**config.mk**
```make
export PLATFORM = asap7
export DESIGN_NAME = lsu_mem_stage
export DESIGN_NICKNAME = d
export VERILOG_FILES = /design/src/rtl/lsu_mem_stage.sv
export SDC_FILE = /design/constraint.sdc
export NUM_CORES = 1
export LEC_CHECK = 0
export BUFFER_PORTS_ARGS = -buffer_cell BUFx2_ASAP7_75t_R
export CAP_MARGIN = 25
export CORE_MARGIN = 1.2
export CORE_UTILIZATION = 51
export CORNER = BC
export CTS_BUF_LIST = BUFx4_ASAP7_75t_R BUFx8_ASAP7_75t_R
export DETAILED_ROUTE_END_ITERATION = 10
export MAX_ROUTING_LAYER = M5
export PLACE_DENSITY = 0.89
export SETUP_SLACK_MARGIN = 15.0
export SLEW_MARGIN = 20
export SYNTH_ARGS = -nofsm -noshare
export SYNTH_HDL_FRONTEND = slang
export SYNTH_SLANG_ARGS = --single-unit
```
**constraint.sdc**
```tcl
# times in ps, capacitances in fF
create_clock -name clk -period 340 [get_ports clk]
set_input_delay 0 -clock clk [delete_from_list [all_inputs] [get_ports clk]]
set_output_delay 0 -clock clk [all_outputs]
set_load 3 [all_outputs]
```
**src/rtl/lsu_mem_stage.sv**
```systemverilog
// lsu_mem_stage: RV32I MEM-stage load/store unit with byte lanes, load extension and sticky fault capture
module lsu_mem_stage #(
    parameter int MEM_WORDS = 'h901
) (
    input  logic        clk,
    input  logic        rst,
    input  logic        valid,
    input  logic        is_load,
    input  logic        is_store,
    input  logic [2:0]  funct3,
    input  logic [31:0] addr,
    input  logic [31:0] store_data,
    input  logic [4:0]  rd_in,
    input  logic        clear_fault,
    output logic        ram_is_store,
    output logic        ram_is_load,
    output logic [3:0]  ram_w_enable,
    output logic [31:0] ram_addr,
    output logic [31:0] ram_w_data,
    input  logic [31:0] ram_r_data,
    output logic        load_valid,
    output logic [31:0] load_data,
    output logic [4:0]  rd_out,
    output logic        fault,
    output logic [1:0]  fault_cause,
    output logic [31:0] fault_addr
);
    logic        acc, bad_f3, mis, oor, fault_now;
    logic [1:0]  cause_now;
    logic [3:0]  st_mask;
    logic        p_load;
    logic [2:0]  p_f3;
    logic [1:0]  p_off;
    logic [7:0]  lb;
    logic [15:0] lh;

    always_comb begin
        acc = valid & (is_load | is_store);
        bad_f3 = (is_load & is_store)
               | (is_load & (funct3 == 3'b011 || funct3[2:1] == 2'b11))
               | (is_store & (funct3[2] || funct3[1:0] == 2'b11));
        mis = (funct3[1:0] == 2'b01 && addr[0]) || (funct3[1:0] == 2'b10 && addr[1:0] != 2'b00);
        ram_addr = {2'b00, addr[31:2]};
        oor = ram_addr >= 32'(MEM_WORDS);
        cause_now = !acc ? 2'b00 : bad_f3 ? 2'b11 : mis ? 2'b01 : oor ? 2'b10 : 2'b00;
        fault_now = |cause_now;
        st_mask = funct3[1:0] == 2'b00 ? 4'b0001 << addr[1:0]
                : funct3[1:0] == 2'b01 ? (addr[1] ? 4'b1100 : 4'b0011) : 4'b1111;
        ram_is_store = ~rst & acc & is_store & ~fault_now;
        ram_is_load = ~rst & acc & is_load & ~fault_now;
        ram_w_enable = ram_is_store ? st_mask : 4'b0000;
        ram_w_data = funct3[1:0] == 2'b00 ? {4{store_data[7:0]}}
                   : funct3[1:0] == 2'b01 ? {2{store_data[15:0]}} : store_data;
        lb = ram_r_data[{p_off, 3'b000} +: 8];
        lh = p_off[1] ? ram_r_data[31:16] : ram_r_data[15:0];
        load_valid = p_load;
        load_data = !p_load ? 32'd0
                  : p_f3[1:0] == 2'b00 ? {{24{lb[7] & ~p_f3[2]}}, lb}
                  : p_f3[1:0] == 2'b01 ? {{16{lh[15] & ~p_f3[2]}}, lh} : ram_r_data;
    end

    always_ff @(posedge clk) begin
        if (rst) begin
            p_load      <= 1'b0;
            p_f3        <= 3'b000;
            p_off       <= 2'b00;
            rd_out      <= 5'd0;
            fault       <= 1'b0;
            fault_cause <= 2'b00;
            fault_addr  <= 32'd0;
        end else begin
            p_load <= acc & is_load & ~fault_now;
            p_f3   <= funct3;
            p_off  <= addr[1:0];
            rd_out <= rd_in;
            if (fault_now && (!fault || clear_fault)) begin
                fault       <= 1'b1;
                fault_cause <= cause_now;
                fault_addr  <= addr;
            end else if (clear_fault) begin
                fault <= 1'b0;
            end
        end
    end
endmodule

```
# After elaboration in Yosys (flattened, before gate mapping)
# Cells that the tools add are included.
[word_totals] regBits=46 in_bits=110 output_inout_bits=143 wordCells=64
[op_classes] n_lt_le_gt_ge=1 n_eq_ne=6 shifts=2 muxes=16 n_bitwise=19 n_reduce_logical=13
[ops] operator="two-way mux 32 bit" count=5
[ops] operator="variable part select 32 x 6 -> 8 bit" count=1
[ops] operator="greater-or-equal comparator 30 x 12 -> 1 bit (second input constant)" count=1
[ops] operator="two-way mux 16 bit" count=1
[ops] operator="two-way mux 4 bit" count=4
[ops] operator="AND 1 bit" count=13
[ops] operator="two-way mux 2 bit" count=4
[ops] operator="equality test 2 bit (second input constant)" count=3
[ops] operator="equality test 2 x 1 -> 1 bit (second input constant)" count=2
[ops] operator="logical NOT 2 bit" count=2
[ops] operator="logical OR 1 bit" count=4
[ops] operator="nonzero test 2 bit" count=2
[ops] operator="left shift 1 x 2 -> 4 bit (first input constant)" count=1
[ops] operator="equality test 3 x 2 -> 1 bit (second input constant)" count=1
[ops] operator="logical AND 1 bit" count=3
[ops] operator="NOT 1 bit" count=3
[ops] operator="OR 1 bit" count=3
[ops] operator="two-way mux 1 bit" count=2
[ops] operator="OR reduction 2 bit" count=1
[ops] operator="logical NOT 1 bit" count=1

# Logic depth before layout (Yosys ltp)
# Gate-level depths: netlist of the first run.
[depth] word_depth=11 depth_mapped=8 depth_no_buf=5

# Worst setup path before layout of the first run
# OpenSTA, ideal clock, no wires.
[synth_path] path_kind="flip-flop to output port" start="register p_off[1]" end="output port load_data[21]" arrival_time_ps=189.8 required_time_ps=340.0 setup_slack_ps=150.2 stages_incl_launch_ff=8 path_buffers=2 path_cell_list="DFFHQNx1 -> INVx1 -> OA211x2 -> OR3x1 -> AO21x1 -> BUFx3 -> BUFx6f -> AOI21x1"
[synth_between] elab_chain_cells=5 elab_cells_between_ends=7 classes_between="shift: 1; mux: 4; bitwise: 2"
[synth_lines] element="start: declaration" line="33" source="logic [1:0] p_off;"
[synth_lines] element="start signal: assignment" line="74" source="p_off <= addr[1:0];"
[synth_lines] element="branches (longest 3 deep; another with variable part select 32 x 6 -> 8 bit)"
[synth_lines] element="two-way mux 32 bit (*)" line="58" source=": p_f3[1:0] == 2'b00 ? {{24{lb[7] & ~p_f3[2]}}, lb}"
[synth_lines] element="two-way mux 32 bit (*)" line="57" source="load_data = !p_load ? 32'd0"
[synth_lines] element="end: declaration" line="22" source="output logic [31:0] load_data,"
# Every way passes the cells marked *.

# Worst setup path after layout of the first run
[layout_path] start="register p_f3[1]" end="output port load_data[0]"
[layout_between] elab_chain_cells=4 elab_cells_between_ends=5 classes_between="eq/ne: 1; mux: 3; reduce/logical: 1"
[layout_lines] element="start: declaration" line="32" source="logic [2:0] p_f3;"
[layout_lines] element="start signal: assignment" line="73" source="p_f3 <= funct3;"
[layout_lines] element="equality test 2 x 1 -> 1 bit" line="59" source=": p_f3[1:0] == 2'b01 ? {{16{lh[15] & ~p_f3[2]}}, lh} : ram_r_data;"
[layout_lines] element="two-way mux 32 bit" line="59"
[layout_lines] element="two-way mux 32 bit (*)" line="58"
[layout_lines] element="two-way mux 32 bit (*)" line="57"
# Every way passes the cells marked *; elsewhere a longest branch is shown, timed or not.

==> metrics, run 1 <==
Synth-to-Final Area Change=38.93%; critical path, cell by cell=INVx2 > BUFx3 > OR3x1 > AND2x2 > AO221x1 > OA211x2 > BUFx2; Setup Viol. Count Final=0; Ports=253; routed wl M3=907 um; DIE WIDTH=12.93 um; Setup Crit Path Kind=reg -> out; Crit path max-delay family=simple AND/OR/NAND/NOR gates; Max-Cap Viols=0; Synth Cell Area=56.51 sq um; DRT Wirelength=around 1900 um; fin crit share=0.8632; P_int=389.7 uW; cell count after synthesis=517; CTS H-tree lvls=2; M2 Wirelength=approximately 570 um; Startpoint Class=flip-flop; WL/cell=2.149 um; Tmin final=around 290 ps; part of the power in registers=0.385; Num CTS Buffers=5; worst path arrival time=293 ps; Max Slew Vio Count=0; RSZ-0062 raised after global routing=no; Seq cells post-synth=46; TritonCTS clock tree=built; CP max FO=17; M4 wire length=roughly 200 um; top cell type's share of synthesized area=0.2374; Req. time, crit path=approximately 340 ps; CTS max path bufs=2; Setup TNS=0 ps; Avg Cell Area, Syn=roughly 0.11 sq um; Hold Violations, Final=0; status=completed; largest cells by area after synthesis=DFFHQNx1 (24%), AND2x2 (12%), BUFx2 (8.8%); Worst Skew=2.520 ps; post-synth top area cell=DFFHQNx1; die area=167.1 sq um; drt drc=0; Least-Margin Pin Slew=145.4 ps; global route overflow=0; post-synthesis cell type count=28; Clk pwr share=0.201; maximum VDD drop=5027 uV; Site Rows=38; Inserted Diodes=0; Die Y=12.93 um; DR pass1 iterations=4; PortBufs=250; YS warnings=1; Core Util, Final=0.7305; combinational power share=0.414; ratio of cells with drive above 1 in the final layout=0.6654; commonest non-fill, non-tap cell in the layout=BUFx2; cell leakage power=around 0.05 uW; f_max=3407 MHz; CP peak stage delay=65 ps; GRT Util Overall=0.1671; Vias=5966; Worst slew margin=0.5457; worst hold path class=in -> reg; Switch Pwr=193.7 uW; Sink Count=46; core area=~110 sq um; most frequent cells in the layout=BUFx2 (335), AND2x2 (79), INVx1 (52); DP Wirelength=between 1000 and 1500 um; sequential share of the synthesized area=0.2374; Critical-path top delay cell=DFFHQNx1; clock network latency to the later pin of the worst-skew pair=43 ps; Vias per Instance=6.897; starting DRC count in detailed routing=between 150 and 200; CTS Root Cell=BUFx4; CTS clk-pin slew, worst paths=19 ps; layout net count=898; power per cell area=7431 nW/um^2; largest net degree at the start of global routing=36; DRT antenna net count=0; Post-CTS Repair Setup Buffers=0; initial cell density of the core=0.5258; sw frac=0.3320; first-pass GRT wire length=2798 um; Placer Congestion=0.6213; CP bufs+invs=3; vias in the first global route=5731; Worst setup EP type=output port
[path summary, 6_finish.rpt]
check                 from             end  slack (ps)  cells after the start
max reg2reg          fault  fault_addr[12]         132                      4
max                p_f3[1]    load_data[0]          47                      7
min reg2reg  fault_addr[1]   fault_addr[1]          50                      2
min               addr[24]  fault_addr[24]         0.8                      4
[logic make-up (layout without fill, tap and decap cells)]
kind of cell / Yosys count / after routing / synth area share
XOR/XNOR: 1 / 1 / 0.002838
flip-flops: 46 / 46 / 0.2374
buffers and inverters: 131 / 402 / 0.1476
other: 1 / 2 / 0.0007740
AND/OR/NAND/NOR: 174 / 174 / 0.2773
AO/OA/AOI/OAI: 164 / 164 / 0.3341
[repair_timing]
| action | 4_1_cts | 5_1_grt |
|---|---|---|
| hold buffers | 85 | 0 |
| hold endpoints to repair | 45 | 0 |
| setup endpoints to repair | 0 | 12 |
| resized for setup | 0 | 1 |
[metal layers]
| metal | GRT usage | share of wire |
|---|---|---|
| M2 | 0.2502 | 0.31 |
| M3 | 0.2705 | 0.49 |
| M4 | 0.04000 | 0.11 |
| M7 | - | 0 |
| M5 | 0.06415 | 0.092 |
| M6 | - | 0 |
[stage by stage]
stage	std cells	worst slack (ps)	hold slack, ps	instance area, sq um	power [uW]
floorplan	518	150.2	-5.266	56.56	382.5
global placement	772	82.14	9.672	71.51	447.2
detailed placement	772	75.41	9.660	71.51	449.7
CTS	865	27.87	0.4019	78.50	580.2
global route	865	36.47	0.02809	78.51	597.7
finish	865	46.51	0.8279	78.51	583.4
[cells in the mapped netlist]
library cell  number
OA211x2           19
NOR3x1             2
BUFx6f             3
AOI21x1           19
AOI211x1           1
AND4x1             3
AND3x1            37
OR2x2             10
NAND3x1            1
XOR2x2             1
AO221x1           12
NAND2x2            1
INVx1             52
DFFHQNx1          46
AND4x2             1
OR4x1              7
OR3x1              6
BUFx3              7
OA21x2            35
NAND2x1           23
NOR2x1             4
OAI21x1            3
TIELOx1            1
AND2x2            79
AO21x1            47
BUFx2             68
AO221x2           28
INVx2              1
[worst reg2reg max path, stage by stage, from the launching register on]
cell and delay [ps]:
DFFHQNx1 46, OR2x2 23, AND3x1 75, AND2x2 36
AO221x2 20
[final cells by class]
type	instances	area, sq um
Multi-Input combinational cell	339	34.73
Fill cell	548	28.97
Tie cell	2	0.08748
Sequential cell	46	13.41
Clock buffer	7	0.7144
Timing Repair Buffer	341	24.95
Tap cell	76	2.216
Inverter	53	2.333
Clock inverter	1	0.07290
[power by group through the flow]
stage          sequential, uW  combinational, uW  clock [uW]
2_1_floorplan             229                154           0
3_3_place_gp              232                215           0
3_5_place_dp              232                218           0
4_1_cts                   225                239         116
5_1_grt                   225                250         123
6_report                  225                242         117
[state kept, by name (all words and copies together), names as in the netlist]
| name | cells |
|---|---|
| fault | 1 |
| fault_addr | 32 |
| fault_cause | 2 |
| load_valid | 1 |
| p_f3 | 3 |
| p_off | 2 |
| rd_out | 5 |
Power figures use the tool's default switching activity.
==> inputs of run 2 (changes only) <==
--- a/config.mk
+++ b/config.mk
@@ -10,7 +10,7 @@
 export CORE_MARGIN = 1.2
 export CORE_UTILIZATION = 51
 export CORNER = BC
-export CTS_BUF_LIST = BUFx4_ASAP7_75t_R BUFx8_ASAP7_75t_R
+export CTS_BUF_LIST = BUFx8_ASAP7_75t_R
 export DETAILED_ROUTE_END_ITERATION = 10
 export MAX_ROUTING_LAYER = M5
 export PLACE_DENSITY = 0.89
==> run 2 against run 1 <==
Fmax fell by 5.1%. Worst setup slack got worse by 16 ps. Via count fell by 0.87%. Design area fell by 0.45%. Count of clock-buffer cells in the layout fell by 2. Register-to-register slack improved by 4 ps. Global-route usage fell by 0.20 points. Combinational power barely moved. Critical path depth fell by 1. Clock skew fell by 0.74 ps. Sequential cell count did not move.
==> metrics, run 2 (synthesized netlist as in run 1, its figures left out) <==
Tmin final=309.3 ps (+15.78 ps); vias in the first global route=5655 (-1.3%); Worst Skew=1.781 ps (-0.7385 ps); DP Wirelength=1342 um (unchanged); Worst setup EP type=output port; Non-Filler Instances=857 (-0.92%); CP peak stage delay=64 ps (about the same); first-pass GRT wire length=2763 um (-1.3%); P_int=408.1 uW (+4.7%); f_max=3233 MHz (-5.1%); DRT antenna net count=0 (unchanged); critical path, cell by cell=INVx1 > OA211x2 > OR3x1 > AO21x1 > AOI21x1 > BUFx2; RSZ-0062 raised after global routing=no; Switch Pwr=195.8 uW (+1.1%); Hold Violations, Final=0 (unchanged); Post-Place Cells=772 (unchanged); Hold Crit Depth=4 (unchanged); min-delay src=is_load; Num CTS Buffers=5 (unchanged); fin crit share=0.9096 (+0.04640); Worst slew margin=0.5547 (+0.009075); initial cell density of the core=0.5258 (unchanged); Vias=5914 (-0.87%); Placer Congestion=0.6213 (unchanged); most frequent cells in the layout=BUFx2 (327), AND2x2 (79), INVx1 (54); RR Startpoint=fault; Core Util, Final=0.7272 (-0.003256); CTS Root Cell=BUFx8; cell leakage power=0.04989 uW (-0.26%); CTS resizes=0 (unchanged); CTS max path bufs=2 (unchanged); clock network latency to the later pin of the worst-skew pair=37 ps (-5 ps); starting DRC count in detailed routing=206 (+12%); Setup TNS=0 ps (unchanged); Least-Margin Pin Slew=142.5 ps (-2.904 ps); Ports=253 (unchanged); TritonCTS clock tree=built; status=completed; sw frac=0.3242 (-0.007860); core area=107.5 sq um (unchanged); Req. time, crit path=340 ps (about the same); PortBufs=250 (unchanged); power per cell area=7726 nW/um^2 (+4.0%); Synth-to-Final Area Change=38.31%; DIE WIDTH=12.93 um (unchanged); Startpoint Class=flip-flop; CTS clk-pin slew, worst paths=14 ps (-5 ps); reg2reg end=fault_addr[12]; die area=167.1 sq um (unchanged); combinational power share=0.395 (-0.019); DRT Wirelength=1825 um (-1.8%); ratio of cells with drive above 1 in the final layout=0.6581 (-0.007269); Largest register FFs=32 (unchanged); Crit path max-delay family=compound AO/OA/AOI/OAI gates; total power=603.9 uW (+3.5%); Setup Crit Path Kind=reg -> out; part of the power in registers=0.375 (-0.010); global route overflow=0 (unchanged); CP bufs+invs=2 (-1); Die Y=12.93 um (unchanged); Worst Hold Endpoint=load_valid; Setup Viol. Count Final=0 (unchanged); Largest Register=fault_addr; Vias per Instance=6.901 (about the same); Max-Cap Viols=0 (unchanged); r2r worst-path depth=4 (unchanged); Top Registers=fault_addr: 32 flops, rd_out: 5 flops, p_f3: 3 flops; Inserted Diodes=0 (unchanged); layout net count=890 (-0.89%); maximum VDD drop=5478 uV (+9.0%); Site Rows=38 (unchanged); R2R setup slack=135 ps (+4 ps); Sink Count=46 (unchanged); Clk pwr share=0.230 (+0.029); CTS H-tree lvls=2 (unchanged); worst path arrival time=309 ps (+16 ps); commonest non-fill, non-tap cell in the layout=BUFx2; Critical-path top delay cell=AO21x1; DR pass1 iterations=4 (unchanged); drt drc=0 (unchanged); largest net degree at the start of global routing=36 (unchanged); WL/cell=2.130 um (-0.91%); CP max FO=16 (-1); Max Slew Vio Count=0 (unchanged); worst hold path class=in -> reg; GRT Util Overall=0.1651 (-0.002004)
-- run 2: worst max-delay path by stage --
| stage | start | to | slack, ps | cells past startpoint |
|---|---|---|---|---|
| 2_1_floorplan | p_off[1] | load_data[21] | 150 | 7 |
| 3_3_place_gp | p_off[1] | load_data[28] | 82 | 6 |
| 3_5_place_dp | p_off[1] | load_data[20] | 75 | 6 |
| 4_1_cts | p_off[1] | load_data[20] | 35 | 6 |
| 5_1_grt | p_off[1] | load_data[20] | 19 | 6 |
| 6_report | p_off[1] | load_data[20] | 31 | 6 |
-- run 2: metal layers --
layer	global-route usage	up-vias	routed length, um	part of all wire
M7	-	-	0	0
M6	-	0	0	0
M4	0.03689	180	207	0.11
M5	0.06094	0	160	0.088
M1	-	2274	-	-
M2	0.2497	2874	560	0.31
M3	0.2690	586	896	0.49
-- run 2: layout make-up --
type	instances	area (sq um)
clock buffers	5	0.8748
tie cells	2	0.08748
fillers	550	29.32
well taps	76	2.216
clock inverters	3	0.1604
multi-input cells	339	34.72
flip-flops and latches	46	13.41
inverters	53	2.333
repair buffers	333	24.36
-- run 2: metrics by stage --
| stage | hold slack (ps) | area [sq um] | setup slack [ps] |
|---|---|---|---|
| 2_1_floorplan | -5.266 | 56.56 | 150.2 |
| 3_3_place_gp | 9.672 | 71.51 | 82.14 |
| 3_5_place_dp | 9.660 | 71.51 | 75.41 |
| 4_1_cts | 1.457 | 78.16 | 34.81 |
| 5_1_grt | 1.881 | 78.16 | 19.28 |
| 6_report | 1.108 | 78.16 | 30.73 |
-- run 2: power groups by stage --
stage	registers (uW)	clock network, uW	logic [uW]
2_1_floorplan	229	0	154
6_report	226	139	239
3_3_place_gp	232	0	215
5_1_grt	227	145	247
4_1_cts	226	139	237
3_5_place_dp	232	0	218
-- run 2: what timing repair did --
| action | 4_1_cts | 5_1_grt |
|---|---|---|
| setup buffers | 0 | 0 |
| hold endpoints to repair | 43 | 0 |
| hold buffers | 77 | 0 |
-- run 2: worst reg2reg max path: cells and delay by family (launching register included) --
| kind | cells | stage delay, ps |
|---|---|---|
| AND/OR/NAND/NOR | 3 | 132 |
| flip-flops | 1 | 45 |
| AO/OA/AOI/OAI | 1 | 21 |
==> inputs of run 3 (changes only) <==
--- a/config.mk
+++ b/config.mk
@@ -13,7 +13,7 @@
 export CTS_BUF_LIST = BUFx8_ASAP7_75t_R
 export DETAILED_ROUTE_END_ITERATION = 10
 export MAX_ROUTING_LAYER = M5
-export PLACE_DENSITY = 0.89
+export PLACE_DENSITY_LB_ADDON = 0.05
 export SETUP_SLACK_MARGIN = 15.0
 export SLEW_MARGIN = 20
 export SYNTH_ARGS = -nofsm -noshare
==> constraint.sdc (replaced) <==
# times in ps, capacitances in fF
create_clock -name clk -period 340 [get_ports clk]
set_input_delay 0 -clock clk [delete_from_list [all_inputs] [get_ports clk]]
set_output_delay 0 -clock clk [all_outputs]
set_load 1 [all_outputs]
==> run 3 against run 2 <==
Fmax is 0.70% higher. Combinational power decreased by 10%. Largest power group is now registers. Design area down 0.11%. Worst setup slack better by 2.1 ps. Register-to-register slack got worse by 2 ps. Wire length decreased by 6.1%. Global-route usage decreased by 0.93 points. Core utilization fell by 0.081 points.
==> metrics, run 3 (synthesized netlist as in run 1, its figures left out) <==
status=completed; CTS clk-pin slew, worst paths=13 ps (about the same); first-pass GRT wire length=2629 um (-4.8%); RSZ-0062 raised after global routing=no; Vias=5797 (-2.0%); R2R setup slack=134 ps (-2 ps); Top Registers=fault_addr: 32 flops, rd_out: 5 flops, p_f3: 3 flops; final worst slack=32.88 ps (+2.142 ps); largest net degree at the start of global routing=36 (unchanged); Site Rows=38 (unchanged); Crit. Startpoint=p_off[1]; Largest Register=fault_addr; Ports=253 (unchanged); commonest non-fill, non-tap cell in the layout=BUFx2; Startpoint Class=flip-flop; Largest register FFs=32 (unchanged); Hold Violations, Final=0 (unchanged); Max Slew Vio Count=0 (unchanged); RR Startpoint=fault; r2r worst-path depth=4 (unchanged); Num CTS Buffers=5 (unchanged); PortBufs=250 (unchanged); Die Y=12.93 um (unchanged); TritonCTS clock tree=built; initial cell density of the core=0.5258 (unchanged); Hold Crit Depth=4 (unchanged); WL/cell=2.007 um (-5.8%); Tmin final=307.1 ps (-2.142 ps); maximum VDD drop=4282 uV (-22%); Setup Viol. Count Final=0 (unchanged); power per cell area=7569 nW/um^2 (-2.0%); CTS H-tree lvls=2 (unchanged); min-delay src=clear_fault; worst hold path class=in -> reg; Req. time, crit path=340 ps (about the same); DP Wirelength=1270 um (-5.3%); Placer Congestion=0.6459 (+4.0%); ratio of cells with drive above 1 in the final layout=0.6581 (about the same); Synth-to-Final Area Change=38.16%; f_max=3256 MHz (+0.70%); Post-CTS Repair Setup Buffers=0 (unchanged); Setup Crit Path Kind=reg -> out; most frequent cells in the layout=BUFx2 (327), AND2x2 (79), INVx1 (53); clock network latency to the later pin of the worst-skew pair=37 ps (about the same); CP max FO=16 (unchanged); Worst slew margin=0.5401 (-0.01461); Worst Hold Endpoint=fault; GRT Util Overall=0.1557 (-0.009342); layout net count=887 (-0.34%); DR pass1 iterations=4 (unchanged); CTS Root Cell=BUFx8; worst path arrival time=307 ps (-2 ps); reg2reg end=fault_addr[3]; core area=107.5 sq um (unchanged); Setup TNS=0 ps (unchanged); fin crit share=0.9033 (-0.006300); DRT antenna net count=0 (unchanged); starting DRC count in detailed routing=201 (-2.4%); cell leakage power=0.04987 uW (about the same); global route overflow=0 (unchanged); drt drc=0 (unchanged); Least-Margin Pin Slew=147.2 ps (+4.674 ps); DRT Wirelength=1714 um (-6.1%); Worst setup EP type=output port; placed inst area=71.31 sq um (-0.29%); DP Worst Slack=74.42 ps (-0.9982 ps); CTS max path bufs=2 (unchanged); die area=167.1 sq um (unchanged); Worst Skew=1.550 ps (-0.2310 ps); Max-Cap Viols=0 (unchanged); Vias per Instance=6.788 (-1.6%); vias in the first global route=5517 (-2.4%); Sink Count=46 (unchanged); DIE WIDTH=12.93 um (unchanged); CTS resizes=0 (unchanged); Inserted Diodes=0 (unchanged); CTS Hold Bufs=77 (unchanged); final instance area=78.08 sq um (-0.11%)
-- run 3: cell count changes in the layout (fill, tap and decap cells not counted), sizes merged --
cell | previous run | this run
BUF | 338 | 336
INV | 56 | 55
-- run 3: routing by layer --
layer	routed length (um)	track usage
M3	766	0.2245
M7	0	-
M5	131	0.05206
M4	216	0.04958
M6	0	-
M2	600	0.2618
-- run 3: worst max-delay path by stage --
stage / endpoint / slack [ps] / depth (start not counted)
5_1_grt: load_data[31] / 23 / 6
2_1_floorplan: load_data[21] / 156 / 7
4_1_cts: load_data[30] / 34 / 6
3_3_place_gp: ram_w_enable[1] / 78 / 7
3_5_place_dp: ram_w_enable[2] / 74 / 7
6_report: load_data[31] / 33 / 6
-- run 3: area by class of cell --
cell class | instances | area [sq um]
multi-input cells | 339 | 34.72
fillers | 601 | 29.41
repair buffers | 330 | 24.16
flip-flops and latches | 46 | 13.41
inverters | 53 | 2.333
well taps | 76 | 2.216
clock buffers | 6 | 1.050
clock inverters | 2 | 0.1021
tie cells | 2 | 0.08748
-- run 3: power by group --
part	internal, uW	switching, uW	total [uW]
registers	219	7.36	226
logic	118	95.2	214
clock network	81.6	69.7	151
-- run 3: worst max-delay path, stage by stage, from the launching register on --
cell and delay [ps]:
DFFHQNx1 61, INVx1 34, OA211x2 40, OR3x1 28
AO21x1 64, AOI21x1 18, BUFx2 17
-- run 3: through the flow --
step	util	cells	total power, uW	hold slack, ps
6_report	0.7264	854	590.9	1.221
5_1_grt	0.7264	854	608.7	0.5137
3_5_place_dp	0.6635	769	425.8	9.646
4_1_cts	0.7264	854	591.5	0.3196
3_3_place_gp	0.6635	769	424.0	9.585
2_1_floorplan	-	518	360.2	-5.266
